File: src/rtl/nmi_rr_arbiter.sv
// -----------------------------------------------------------------------------
// nmi_rr_arbiter
//
// Round-robin arbiter that shares one downstream NMI slave port between
// NUM_REQ NMI requesters (user core, DMA, debug master). Only one transaction
// is outstanding at a time. The winning command is captured into registers at
// grant time, so the downstream port stays stable no matter what the requester
// does after it has been granted.
//
// Parameters
//   NUM_REQ         number of requesters (2..8)
//   TIMEOUT_CYCLES  watchdog limit in BUSY cycles (timeout build only)
//
// Optional feature
//   NMI_ARB_TIMEOUT_EN  when defined, a watchdog completes a stalled
//                       transaction after TIMEOUT_CYCLES BUSY cycles. It
//                       returns 32'hDEAD_BEEF and sets the sticky
//                       timeout_err_o flag. When undefined, BUSY waits
//                       indefinitely and timeout_err_o is tied to 0.
//
// Ports
//   clk_i          clock
//   rst_n_i        asynchronous active-low reset
//   s_valid_i      per-requester request valid
//   s_addr_i       per-requester address, requester k in [32k+31:32k]
//   s_wdata_i      per-requester write data
//   s_wstrb_i      per-requester byte strobes (0 = read)
//   s_ready_o      one-cycle completion pulse to the granted requester
//   s_rdata_o      read data, slice of the granted requester, valid with ready
//   m_valid_o      downstream request valid
//   m_addr_o       downstream address
//   m_wdata_o      downstream write data
//   m_wstrb_o      downstream byte strobes
//   m_ready_i      downstream completion
//   m_rdata_i      downstream read data
//   grant_o        one-hot current grant, 0 when idle
//   timeout_err_o  sticky watchdog error flag
// -----------------------------------------------------------------------------
module nmi_rr_arbiter #(
    parameter int NUM_REQ        = 2,
    parameter int TIMEOUT_CYCLES = 1024
) (
    input  logic                  clk_i,
    input  logic                  rst_n_i,
    input  logic [NUM_REQ-1:0]    s_valid_i,
    input  logic [NUM_REQ*32-1:0] s_addr_i,
    input  logic [NUM_REQ*32-1:0] s_wdata_i,
    input  logic [NUM_REQ*4-1:0]  s_wstrb_i,
    output logic [NUM_REQ-1:0]    s_ready_o,
    output logic [NUM_REQ*32-1:0] s_rdata_o,
    output logic                  m_valid_o,
    output logic [31:0]           m_addr_o,
    output logic [31:0]           m_wdata_o,
    output logic [3:0]            m_wstrb_o,
    input  logic                  m_ready_i,
    input  logic [31:0]           m_rdata_i,
    output logic [NUM_REQ-1:0]    grant_o,
    output logic                  timeout_err_o
);

    localparam int PTR_W  = $clog2(NUM_REQ);
    // One extra bit so pointer + offset never overflows before the wrap.
    localparam int CAND_W = PTR_W + 1;
    // Pointer resets to the last requester so requester 0 wins first.
    localparam logic [PTR_W-1:0] PTR_RST = PTR_W'(NUM_REQ - 1);

    if (NUM_REQ < 2 || NUM_REQ > 8 || TIMEOUT_CYCLES < 2) begin : g_param_check
        $error("nmi_rr_arbiter: NUM_REQ must be 2..8 and TIMEOUT_CYCLES >= 2");
    end

    typedef enum logic {
        ST_IDLE,
        ST_BUSY
    } state_t;

    state_t               r_state;
    logic [PTR_W-1:0]     r_ptr;
    logic [PTR_W-1:0]     r_gidx;
    logic [NUM_REQ-1:0]   r_grant;
    logic                 r_m_valid;
    logic [31:0]          r_m_addr;
    logic [31:0]          r_m_wdata;
    logic [3:0]           r_m_wstrb;

    logic                 w_any;
    logic                 w_sel_found;
    logic [PTR_W-1:0]     w_sel_idx;
    logic [CAND_W-1:0]    w_cand;
    logic                 w_done;
    logic [31:0]          w_rdata;
    logic [NUM_REQ-1:0]   w_s_ready;
    logic [NUM_REQ*32-1:0] w_s_rdata;

    assign w_any = |s_valid_i;

    // Round-robin search: first set valid bit starting at pointer+1, wrapping
    // modulo NUM_REQ (which need not be a power of two).
    always_comb begin
        w_sel_found = 1'b0;
        w_sel_idx   = '0;
        w_cand      = '0;
        for (int unsigned i = 1; i <= NUM_REQ; i++) begin
            w_cand = CAND_W'(r_ptr) + CAND_W'(i);
            if (w_cand >= CAND_W'(NUM_REQ)) begin
                w_cand = w_cand - CAND_W'(NUM_REQ);
            end
            if (!w_sel_found && s_valid_i[w_cand[PTR_W-1:0]]) begin
                w_sel_found = 1'b1;
                w_sel_idx   = w_cand[PTR_W-1:0];
            end
        end
    end

`ifdef NMI_ARB_TIMEOUT_EN
    localparam int CNT_W = $clog2(TIMEOUT_CYCLES);
    localparam logic [CNT_W-1:0] CNT_LAST = CNT_W'(TIMEOUT_CYCLES - 1);

    logic [CNT_W-1:0] r_cnt;
    logic             r_timeout_err;
    logic             w_timeout;

    // A real completion in the last watchdog cycle takes priority.
    assign w_timeout     = (r_state == ST_BUSY) && !m_ready_i && (r_cnt == CNT_LAST);
    assign w_done        = (r_state == ST_BUSY) && (m_ready_i || w_timeout);
    assign w_rdata       = m_ready_i ? m_rdata_i : 32'hDEAD_BEEF;
    assign timeout_err_o = r_timeout_err;
`else
    assign w_done        = (r_state == ST_BUSY) && m_ready_i;
    assign w_rdata       = m_rdata_i;
    assign timeout_err_o = 1'b0;
`endif

    always_ff @(posedge clk_i or negedge rst_n_i) begin
        if (!rst_n_i) begin
            r_state   <= ST_IDLE;
            r_ptr     <= PTR_RST;
            r_gidx    <= '0;
            r_grant   <= '0;
            r_m_valid <= 1'b0;
            r_m_addr  <= '0;
            r_m_wdata <= '0;
            r_m_wstrb <= '0;
`ifdef NMI_ARB_TIMEOUT_EN
            r_cnt         <= '0;
            r_timeout_err <= 1'b0;
`endif
        end else begin
            case (r_state)
                ST_IDLE: begin
`ifdef NMI_ARB_TIMEOUT_EN
                    // Held at zero while idle, so every BUSY entry starts at 0.
                    r_cnt <= '0;
`endif
                    if (w_any) begin
                        r_state   <= ST_BUSY;
                        r_gidx    <= w_sel_idx;
                        r_grant   <= NUM_REQ'(1) << w_sel_idx;
                        r_m_valid <= 1'b1;
                        r_m_addr  <= s_addr_i[{w_sel_idx, 5'b00000} +: 32];
                        r_m_wdata <= s_wdata_i[{w_sel_idx, 5'b00000} +: 32];
                        r_m_wstrb <= s_wstrb_i[{w_sel_idx, 2'b00} +: 4];
                    end
                end
                ST_BUSY: begin
                    if (w_done) begin
                        r_state   <= ST_IDLE;
                        r_ptr     <= r_gidx;
                        r_grant   <= '0;
                        r_m_valid <= 1'b0;
                        r_m_addr  <= '0;
                        r_m_wdata <= '0;
                        r_m_wstrb <= '0;
                    end
`ifdef NMI_ARB_TIMEOUT_EN
                    else begin
                        r_cnt <= r_cnt + 1'b1;
                    end
                    if (w_timeout) begin
                        r_timeout_err <= 1'b1;
                    end
`endif
                end
                default: begin
                    r_state <= ST_IDLE;
                end
            endcase
        end
    end

    // Completion is forwarded combinationally in the same cycle as m_ready_i.
    always_comb begin
        w_s_ready = '0;
        w_s_rdata = '0;
        if (w_done) begin
            w_s_ready = r_grant;
            w_s_rdata[{r_gidx, 5'b00000} +: 32] = w_rdata;
        end
    end

    assign s_ready_o = w_s_ready;
    assign s_rdata_o = w_s_rdata;
    assign m_valid_o = r_m_valid;
    assign m_addr_o  = r_m_addr;
    assign m_wdata_o = r_m_wdata;
    assign m_wstrb_o = r_m_wstrb;
    assign grant_o   = r_grant;

endmodule
File: config.mk
export PLATFORM = ihp-sg13g2
export DESIGN_NAME = nmi_rr_arbiter
export DESIGN_NICKNAME = d
export VERILOG_FILES = /design/src/rtl/nmi_rr_arbiter.sv
export SDC_FILE = /design/constraint.sdc
export NUM_CORES = 1
export LEC_CHECK = 0
export BUFFER_PORTS_ARGS = -buffer_cell sg13g2_buf_2
export CAP_MARGIN = 5
export CORE_ASPECT_RATIO = 1.4
export CORE_MARGIN = 20
export CORE_UTILIZATION = 35
export DETAILED_ROUTE_END_ITERATION = 7
export GPL_ROUTABILITY_DRIVEN = 0
export PLACE_DENSITY = 0.65
export SYNTH_ARGS = -nofsm -noshare
export SYNTH_HDL_FRONTEND = slang
export SYNTH_SLANG_ARGS = --single-unit
File: constraint.sdc
create_clock -name clk_i -period 1 [get_ports clk_i]
set_input_delay 0.1 -clock clk_i [delete_from_list [all_inputs] [get_ports clk_i]]
set_output_delay 0.1 -clock clk_i [all_outputs]
set_load 0.02 [all_outputs]
==> flow_metrics.env, run 1 <==
export IMPL_status="complete, but fails checks"
export IMPL_violations_in_the_final_reports="max-fanout violations, negative setup slack"
export IMPL_clk_pin_slew_worst_paths_ns=0.03
export IMPL_crit_path_end_kind="primary output"
export IMPL_fmax_mhz=788
export IMPL_routed_wl_metal3_mm=13.5
export IMPL_grt_pass1_wl_mm=43.7
export IMPL_critical_path_required_ns=0.90
export IMPL_worst_pin_slew_ns=0.200
export IMPL_static_leakage_power_nw=625
export IMPL_port_buffers=309
export IMPL_drt_metal2_wl_mm=16.3
export IMPL_tritoncts_num_buffers=17
export IMPL_reg2regPathDepth=6
export IMPL_worstSetupPathType="reg -> out"
export IMPL_detail_route_wl_per_cell_um=32.7
export IMPL_grt_residual_overflow=0
export IMPL_post_route_util_pct=67.0
export IMPL_tritoncts="built"
export IMPL_postSynthRegisterBits=74
export IMPL_p_per_area_nw_per_um2=778
export IMPL_finalInstanceArea_um2=14300
export IMPL_worstPathArrival_ns=1.17
export IMPL_grt_pass1_vias=5622
export IMPL_max_stage_delay_ns=0.18
export IMPL_drt_first_pass_iters=4
export IMPL_pin_count=311
export IMPL_routed_via_count=5592
export IMPL_antenna_cells_inserted=0
export IMPL_grt_antenna_before_repair=0
export IMPL_core_um2=21300
export IMPL_detailroute_wirelength_metal4_mm=1.51
export IMPL_synth_top_cells_by_area="dfrbpq_1 47%, nand3_1 24%, o21ai_1 8.2%"
export IMPL_post_route_cells_drive_above_1_share_pct=45.2
export IMPL_core_rowCount=45
export IMPL_holdWs_ns=0.00665
export IMPL_die_h_um=216
export IMPL_max_cap_violations=0
export IMPL_rsz0062_at_grt="yes"
export IMPL_post_layout_nonfiller_instances=958
export IMPL_hold_class="in -> reg"
export IMPL_worst_case_register_to_register_setup_slack_ns=-0.06
export IMPL_report_final_hold_viol_count=0
export IMPL_synth_commonest_cells="204 x nand3_1, 74 x dfrbpq_1, 70 x o21ai_1, 68 x and2_1, 28 x buf_2"
export IMPL_die_area_um2=35800
export IMPL_post_synth_top_count_cell="nand3_1"
export IMPL_max_vdd_ir_drop_v=0.0411
export IMPL_floorplan_initialDensity_pct=36.3
export IMPL_placed_area_um2=10900
export IMPL_register_area_um2=3630
export IMPL_post_synth_cell_area_avg_um2=15.7
export IMPL_clkSinkCount=74
export IMPL_routed_wirelength_mm=31.3
export IMPL_finClkSkew_ns=0.00427
export IMPL_grt_max_degree=17
export IMPL_taps=0
export IMPL_multiInputGateArea_um2=3340
export IMPL_clk_insertion_delay_late_ns=0.29
export IMPL_clock_tree_buffer_depth=2
export IMPL_drc=0
export IMPL_ys_warn_count=1
export IMPL_synthesis_area_um2=7740
export IMPL_die_width_um=166
export IMPL_postSynthCellCount=494
export IMPL_gr_usage_all_layers_pct=11.2
export IMPL_detailedRoute_firstIterationViolations=351
export IMPL_n_fill_cell=976
export IMPL_layout_nets=1127
export IMPL_worstPathMaxFanout=8
export IMPL_setup_viol_count_final=118
export IMPL_post_synth_top_area_cell="dfrbpq_1"
export IMPL_synth_distinct_cells=19
export IMPL_layout_setup_ws_ns=-0.269
export IMPL_place_detailed_instances=853
export IMPL_worst_path_max_delay_cell="dfrbpq_2"
export IMPL_ys_dominant_reg_cell="dfrbpq_1"
export IMPL_syn_to_final_growth_pct=84.4
export IMPL_setup_worst_path_start_class="flip-flop"
export IMPL_timing_max_slew_rel_slack_pct=92.0
export IMPL_antenna_violating_nets_post_route=0
export IMPL_dpl_hpwl_mm=22.7
export IMPL_setup_tns_ns=-14.88
export IMPL_ys_seq_area_share_pct=46.8
export IMPL_crit_path_cell_trace="and2_2, nor2b_2, buf_8, buf_16, and2_1, buf_2"
export IMPL_hold_path_depth=3
export IMPL_yosys_area_top_type_share_pct=46.8
export IMPL_fanout_violations=1
export IMPL_syn_nets=667
export IMPL_period_utilisation_layout_pct=127
export IMPL_h_tree_levels=4
export IMPL_library_cell_used_as_clock_root_buffer="buf_8"
export IMPL_final_max_slew_violation_count=0
export IMPL_finalCriticalPeriod_ns=1.27
export IMPL_avg_vias_per_cell=5.84
## worst max-delay path, delay by kind of cell, from the launching register on
family / cells / cell delay [ns]
buffers and inverters: 3 / 0.31
and+or+nand+nor: 3 / 0.38
DFF: 1 / 0.18
## metal layers
metal / vias up / global-route usage, % / part of all wire [%]
Metal1: 2718 / - / -
Metal2: 2628 / 28.7 / 52
Metal3: 240 / 17.1 / 43
Metal4: 6 / 0.688 / 4.8
Metal5: - / 0 / 0.099
## cell families (layout without fill, tap and decap cells)
kind of cell / Yosys count / after routing / synth area share [%]
and+or+nand+nor: 290 / 290 / 34.0
DFF: 74 / 74 / 46.8
AOI/OAI and AO/OA: 71 / 71 / 8.32
buffers and inverters: 58 / 522 / 10.7
other: 1 / 1 / 0.0938
## cells in the final DEF, fill, tap and decap left out, drive strengths merged
master / netlist / routed
nor2b: 4 / 4
nor3: 2 / 2
and2: 69 / 69
nand2: 3 / 3
o21ai: 70 / 70
nand2b: 3 / 3
a21oi: 1 / 1
nor2: 5 / 5
nand3: 204 / 204
inv: 0 / 6
dlygate4sd3: 0 / 63
buf: 58 / 453
tielo: 1 / 1
dfrbpq: 74 / 74
## final timing paths
kind | start | endpoint
max | r_state$_DFF_PN0_ | s_rdata_o[26]
min | s_addr_i[52] | m_addr_o[20]$_DFFE_PN0P_
max reg2reg | r_state$_DFF_PN0_ | m_addr_o[28]$_DFFE_PN0P_
min reg2reg | m_addr_o[12]$_DFFE_PN0P_ | m_addr_o[12]$_DFFE_PN0P_
max in group asynchronous | rst_n_i | m_wdata_o[13]$_DFFE_PN0P_
min in group asynchronous | rst_n_i | m_addr_o[25]$_DFFE_PN0P_
## state kept, by name, summed over array words and instances (netlist names)
name,flops
r_state,1
r_gidx,1
m_valid_o,1
r_ptr,1
grant_o,2
m_addr_o,32
m_wdata_o,32
m_wstrb_o,4
## through the flow
stage               worst slack [ns]  total power [mW]
finish                        -0.269              11.1
detailed placement            -0.261              7.01
CTS                           -0.262              11.0
floorplan                     0.0826              5.96
global route                  -0.339              11.5
global placement              0.0194              6.97
## cell type report
| type | count | area share (%) |
|---|---|---|
| Sequential cell | 74 | 25.4 |
| Tie cell | 1 | 0.0509 |
| Clock buffer | 17 | 5.25 |
| Timing Repair Buffer | 499 | 45.7 |
| Multi-Input combinational cell | 361 | 23.4 |
| Clock inverter | 6 | 0.229 |
## what timing repair did
action | in CTS | in global routing
setup buffers | 16 | 8
pin swaps | 53 | 11
hold buffers | 57 | 6
gates resized for setup | 97 | 53
setup endpoints to repair | 115 | 133
endpoints found under the hold margin | 37 | 6
## power breakdown
| part | internal [mW] | switching, mW |
|---|---|---|
| Sequential | 4.60 | 0.178 |
| Combinational | 1.52 | 1.42 |
| Clock | 2.41 | 0.991 |
| Total | 8.52 | 2.58 |
Note: power is estimated with default switching activity, not from simulation.
==> run 2: changes to the inputs <==
==> constraint.sdc (replaced) <==
create_clock -name clk_i -period 1.25 [get_ports clk_i]
set_input_delay 0.125 -clock clk_i [delete_from_list [all_inputs] [get_ports clk_i]]
set_output_delay 0.125 -clock clk_i [all_outputs]
set_load 0.02 [all_outputs]
==> run 2 against run 1 <==
Compared with the run above:
- the flow still finishes with violations (max-fanout violations, negative setup slack)
- utilization down 7.9 points
- via count shrank 7.7%
- cell area shrank 12%
- non-clock buffer count decreased by 71
- power fell by 23%
- die area unchanged
- wire length down 8.4%
- combinational power down 30%
- clock-buffer cell count stayed put
- first-iteration DRC count decreased by 21%
- sequential power decreased by 20%
- global-route usage down 0.80 points
==> flow_metrics.env, run 2 (synthesized netlist as in run 1, its figures left out) <==
export IMPL_drc=0
export IMPL_clock_tree_buffer_depth=2
export IMPL_p_per_area_nw_per_um2=681
export IMPL_die_h_um=216
export IMPL_finalInstanceArea_um2=12600
export IMPL_use_metal2_pct=25.8
export IMPL_post_route_cells_drive_above_1_share_pct=43.7
export IMPL_place_detailed_instances=843
export IMPL_r2r_start="r_state$_DFF_PN0_"
export IMPL_placed_area_um2=10500
export IMPL_gr_usage_all_layers_pct=10.4
export IMPL_max_stage_delay_ns=0.18
export IMPL_timing_max_slew_rel_slack_pct=90.7
export IMPL_max_cap_violations=0
export IMPL_taps=0
export IMPL_worst_path_max_delay_cell="dfrbpq_2"
export IMPL_grt_pass1_wl_mm=40.9
export IMPL_grt_antenna_before_repair=0
export IMPL_antenna_violating_nets_post_route=0
export IMPL_drt_first_pass_iters=4
export IMPL_routed_via_count=5160
export IMPL_port_buffers=309
export IMPL_setup_worst_path_start_class="flip-flop"
export IMPL_crit_path_end_kind="primary output"
export IMPL_pin_count=311
export IMPL_clk_insertion_delay_late_ns=0.29
export IMPL_fmax_mhz=755
export IMPL_die_area_um2=35800
export IMPL_worstSetupPathType="reg -> out"
export IMPL_global_route_usage_metal3_pct=16.8
export IMPL_floorplan_initialDensity_pct=36.3
export IMPL_critical_path_reg2reg_endpoint="r_ptr$_DFFE_PN1P_"
export IMPL_final_max_slew_violation_count=0
export IMPL_clkSinkCount=74
export IMPL_cp_launch_point="r_state$_DFF_PN0_"
export IMPL_detail_route_wl_per_cell_um=32.4
export IMPL_crit_path_cell_trace="and2_2, buf_8, nor2b_2, buf_8, buf_8, and2_1, buf_8"
export IMPL_use_metal4_pct=0.182
export IMPL_setup_viol_count_final=55
export IMPL_fanout_violations=1
export IMPL_layout_nets=1056
export IMPL_violations_in_the_final_reports="max-fanout violations, negative setup slack"
export IMPL_tritoncts_num_buffers=17
export IMPL_clk_pin_slew_worst_paths_ns=0.03
export IMPL_worst_case_register_to_register_setup_slack_ns=0.08
export IMPL_finClkSkew_ns=0.00405
export IMPL_worst_pin_slew_ns=0.234
export IMPL_worstPathArrival_ns=1.20
export IMPL_post_layout_nonfiller_instances=887
export IMPL_routed_wirelength_mm=28.7
export IMPL_core_rowCount=45
export IMPL_crit_end="s_rdata_o[17]"
export IMPL_grt_pass1_vias=5410
export IMPL_mostFrequentLayoutCell="buf_2"
export IMPL_detailedRoute_firstIterationViolations=277
export IMPL_worstPathMaxFanout=6
export IMPL_h_tree_levels=4
export IMPL_avg_vias_per_cell=5.82
export IMPL_grt_max_degree=17
export IMPL_layout_setup_ws_ns=-0.0751
export IMPL_critical_path_most_common_cell="buf_8"
export IMPL_holdWs_ns=0.0283
export IMPL_antenna_cells_inserted=0
export IMPL_core_um2=21300
export IMPL_critical_path_required_ns=1.12
export IMPL_static_leakage_power_nw=676
export IMPL_report_final_hold_viol_count=0
export IMPL_postCtsHoldBufs=0
export IMPL_rsz0062_at_grt="yes"
export IMPL_dpl_hpwl_mm=22.8
export IMPL_tritoncts="built"
export IMPL_syn_to_final_growth_pct=62.6
export IMPL_reg2regPathDepth=14
export IMPL_status="complete, but fails checks"
export IMPL_max_vdd_ir_drop_v=0.00954
export IMPL_period_utilisation_layout_pct=106
export IMPL_hold_class="in -> reg"
export IMPL_fin_total_pwr_mw=8.57
export IMPL_library_cell_used_as_clock_root_buffer="buf_8"
export IMPL_grt_residual_overflow=0
export IMPL_most_common_layout_cells="281 x buf_2, 204 x nand3_1, 76 x buf_1"
export IMPL_finalCriticalPeriod_ns=1.33
export IMPL_die_width_um=166
export IMPL_gr_max_usage_layer="Metal2"
[run 2: changes by cell type in the layout (fill, tap and decap cells not counted), moves of 9 or more]
| cell | change |
|---|---|
| buf_1 | +21 |
| and2_1 | +16 |
| buf_2 | +14 |
| buf_4 | -9 |
| buf_8 | -35 |
| and2_2 | -16 |
| dlygate4sd3_1 | -63 |
[run 2: critical path, delay by kind of cell, from the launching register on]
| kind | cells | cell delay [ns] |
|---|---|---|
| flops | 1 | 0.18 |
| simple gates | 3 | 0.37 |
| buf+inv | 4 | 0.35 |
[run 2: per-layer routing]
layer   wire [um]  part of all wire, %
Metal2      14700                   51
Metal3      13000                   45
Metal4        956                  3.3
Metal5          4                0.014
[run 2: worst min path at each step]
stage / start / to / slack [ns] / cells past startpoint
global placement: m_wstrb_o[1]$_DFFE_PN0P_ / m_wstrb_o[1]$_DFFE_PN0P_ / 0.30 / 2
detailed placement: m_wdata_o[0]$_DFFE_PN0P_ / m_wdata_o[0]$_DFFE_PN0P_ / 0.30 / 2
CTS: s_wdata_i[56] / m_wdata_o[24]$_DFFE_PN0P_ / 0.007 / 3
global route: s_wdata_i[52] / m_wdata_o[20]$_DFFE_PN0P_ / 0.01 / 3
floorplan: rst_n_i / grant_o[0]$_DFFE_PN0P_ / 0.22 / 0
finish: s_wdata_i[52] / m_wdata_o[20]$_DFFE_PN0P_ / 0.03 / 3
[run 2: timing repair]
item	4_1_cts	5_1_grt
setup buffers	20	6
gates resized for setup	44	54
pin swaps	24	24
endpoints found under the setup margin	61	104
[run 2: area by class of cell]
class | count | area [um2]
fillers | 1144 | 8730
repair buffers | 428 | 4860
flip-flops and latches | 74 | 3630
multi-input cells | 361 | 3310
clock buffers | 17 | 749
clock inverters | 6 | 32.7
tie cells | 1 | 7.26
[run 2: per-stage QoR]
step                      utilization (%)  worst slack (ns)  TNS (ns)
after floorplan                         -             0.308         0
after global placement               49.5             0.136         0
after detailed placement             49.5            0.0638         0
after CTS                            56.2           -0.0308    -0.421
after global routing                 59.0            -0.141     -6.19
final                                59.0           -0.0751     -2.45
[run 2: where the power goes]
group	switching (mW)	total (mW)	internal [mW]
sequential	0.140	3.82	3.68
clock	0.787	2.71	1.93
combinational	1.07	2.04	0.969
==> run 3: changes to the inputs <==
--- a/config.mk
+++ b/config.mk
@@ -8,11 +8,11 @@
 export BUFFER_PORTS_ARGS = -buffer_cell sg13g2_buf_2
 export CAP_MARGIN = 5
 export CORE_ASPECT_RATIO = 1.4
-export CORE_MARGIN = 20
+export CORE_MARGIN = 24
 export CORE_UTILIZATION = 35
 export DETAILED_ROUTE_END_ITERATION = 7
 export GPL_ROUTABILITY_DRIVEN = 0
-export PLACE_DENSITY = 0.65
+export PLACE_DENSITY = 0.67
 export SYNTH_ARGS = -nofsm -noshare
 export SYNTH_HDL_FRONTEND = slang
 export SYNTH_SLANG_ARGS = --single-unit
==> constraint.sdc (replaced) <==
create_clock -name clk_i -period 1.6 [get_ports clk_i]
set_input_delay 0.16 -clock clk_i [delete_from_list [all_inputs] [get_ports clk_i]]
set_output_delay 0.16 -clock clk_i [all_outputs]
set_load 0.02 [all_outputs]
==> run 3 against run 2 <==
Compared with the run above:
- the run ends with max-fanout violations unresolved
- sequential power decreased by 22%
- final cell count decreased by 1.8%
- combinational power decreased by 35%
- register-to-register slack improved by 0.33 ns
- clock power decreased by 21%
- worst hold slack improved by 0.029 ns
- critical path depth decreased by 1
- critical endpoint is now s_rdata_o[26]
- largest cell class unchanged
- largest power group unchanged
- highest routed layer is now Metal4
==> flow_metrics.env, run 3 (synthesized netlist as in run 1, its figures left out) <==
export IMPL_reg2regPathDepth=5
export IMPL_status="complete, but fails checks"
export IMPL_final_max_slew_violation_count=0
export IMPL_worst_pin_slew_ns=0.298
export IMPL_hold_path_depth=3
export IMPL_finClkSkew_ns=0.00377
export IMPL_max_vdd_ir_drop_v=0.0110
export IMPL_report_final_hold_viol_count=0
export IMPL_taps=0
export IMPL_antenna_cells_inserted=0
export IMPL_n_fill_cell=1235
export IMPL_mostFrequentLayoutCell="buf_2"
export IMPL_gr_max_usage_layer="Metal2"
export IMPL_min_delay_start="s_wdata_i[56]"
export IMPL_dpl_hpwl_mm=23.9
export IMPL_die_width_um=174
export IMPL_grt_residual_overflow=0
export IMPL_routed_wirelength_mm=27.9
export IMPL_finalCriticalPeriod_ns=1.50
export IMPL_die_area_um2=38900
export IMPL_critical_path_required_ns=1.44
export IMPL_violations_in_the_final_reports="max-fanout violations"
export IMPL_fin_total_pwr_mw=6.43
export IMPL_worst_case_register_to_register_setup_slack_ns=0.41
export IMPL_tritoncts_num_buffers=17
export IMPL_library_cell_used_as_clock_root_buffer="buf_8"
export IMPL_fmax_mhz=667
export IMPL_die_h_um=224
export IMPL_crit_path_end_kind="primary output"
export IMPL_core_rowCount=45
export IMPL_rsz0062_at_grt="no"
export IMPL_setup_viol_count_final=0
export IMPL_detail_route_wl_per_cell_um=32.1
export IMPL_max_cap_violations=0
export IMPL_p_per_area_nw_per_um2=567
export IMPL_critical_path_reg2reg_endpoint="m_addr_o[1]$_DFFE_PN0P_"
export IMPL_use_metal2_pct=21.5
export IMPL_gr_usage_all_layers_pct=9.30
export IMPL_post_cts_repair_setup_buffers=0
export IMPL_use_metal4_pct=0.406
export IMPL_worstSetupPathType="reg -> out"
export IMPL_grt_antenna_before_repair=0
export IMPL_period_utilisation_layout_pct=93.7
export IMPL_worstPathArrival_ns=1.34
export IMPL_hold_class="in -> reg"
export IMPL_core_um2=21300
export IMPL_ctsResizeCount=0
export IMPL_routed_via_count=4990
export IMPL_tritoncts="built"
export IMPL_grt_pass1_wl_mm=39.9
export IMPL_syn_to_final_growth_pct=46.4
export IMPL_setup_tns_ns=0
export IMPL_drt_first_pass_iters=4
export IMPL_h_tree_levels=4
export IMPL_postCtsHoldBufs=0
export IMPL_clk_insertion_delay_late_ns=0.29
export IMPL_static_leakage_power_nw=711
export IMPL_clk_pin_slew_worst_paths_ns=0.03
export IMPL_post_route_cells_drive_above_1_share_pct=40.4
export IMPL_clock_tree_buffer_depth=2
export IMPL_most_common_layout_cells="324 x buf_2, 204 x nand3_1, 82 x buf_1"
export IMPL_floorplan_initialDensity_pct=36.3
export IMPL_global_route_usage_metal3_pct=15.9
export IMPL_layout_nets=1040
export IMPL_drc=0
export IMPL_grt_pass1_vias=5141
export IMPL_port_buffers=309
export IMPL_detailedRoute_firstIterationViolations=243
export IMPL_setup_worst_path_start_class="flip-flop"
export IMPL_fanout_violations=1
export IMPL_timing_hold_worst_endpoint="m_wdata_o[24]$_DFFE_PN0P_"
export IMPL_grt_max_degree=17
export IMPL_avg_vias_per_cell=5.73
export IMPL_worstPathMaxFanout=8
export IMPL_r2r_start="r_state$_DFF_PN0_"
export IMPL_antenna_violating_nets_post_route=0
export IMPL_clkSinkCount=74
export IMPL_pin_count=311
export IMPL_timing_max_slew_rel_slack_pct=88.1
run 3: how the worst max path moves through the flow:
| stage | startpoint | endpoint | slack [ns] |
|---|---|---|---|
| floorplan | r_state$_DFF_PN0_ | s_rdata_o[10] | 0.62 |
| global placement | r_state$_DFF_PN0_ | s_rdata_o[57] | 0.39 |
| detailed placement | r_state$_DFF_PN0_ | s_rdata_o[60] | 0.33 |
| CTS | r_state$_DFF_PN0_ | s_rdata_o[60] | 0.01 |
| global route | r_state$_DFF_PN0_ | s_rdata_o[26] | 0.004 |
| finish | r_state$_DFF_PN0_ | s_rdata_o[26] | 0.10 |
run 3: cell type report:
| class | instances | area [um2] | share of cell area, % |
|---|---|---|---|
| timing repair buffer | 412 | 3640 | 32.1 |
| sequential | 74 | 3630 | 32.0 |
| multi-input combinational | 361 | 3280 | 28.9 |
| clock buffer | 17 | 749 | 6.61 |
| clock inverter | 6 | 32.7 | 0.288 |
| tie | 1 | 7.26 | 0.0640 |
run 3: report_power, final:
| part | switching [mW] | total (mW) | internal [mW] |
|---|---|---|---|
| sequential | 0.105 | 2.98 | 2.87 |
| clock | 0.629 | 2.13 | 1.50 |
| combinational | 0.786 | 1.32 | 0.533 |
| total | 1.52 | 6.43 | 4.91 |
run 3: metrics by stage:
step / hold slack, ns / instances / util [%] / area [um2] / setup slack, ns
after global routing: 0.0418 / 871 / 53.2 / 11300 / 0.00428
after floorplan: 0.257 / 494 / - / 7740 / 0.623
final: 0.0574 / 871 / 53.2 / 11300 / 0.101
after detailed placement: 0.303 / 848 / 49.5 / 10500 / 0.325
after CTS: 0.0378 / 871 / 53.1 / 11300 / 0.0140
after global placement: 0.298 / 848 / 49.5 / 10500 / 0.387
run 3: routing by layer:
metal   up-vias  wire length (um)
Metal5        -                 0
Metal4        0               639
Metal3      119             13700
Metal2     2332             13600
Metal1     2539                 -
run 3: worst max-delay path: stages (launching register included):
cell and delay, ns:
dfrbpq_1 0.24, and2_2 0.17, nor2b_2 0.12, buf_1 0.15, buf_2 0.16, and2_1 0.11, buf_2 0.10
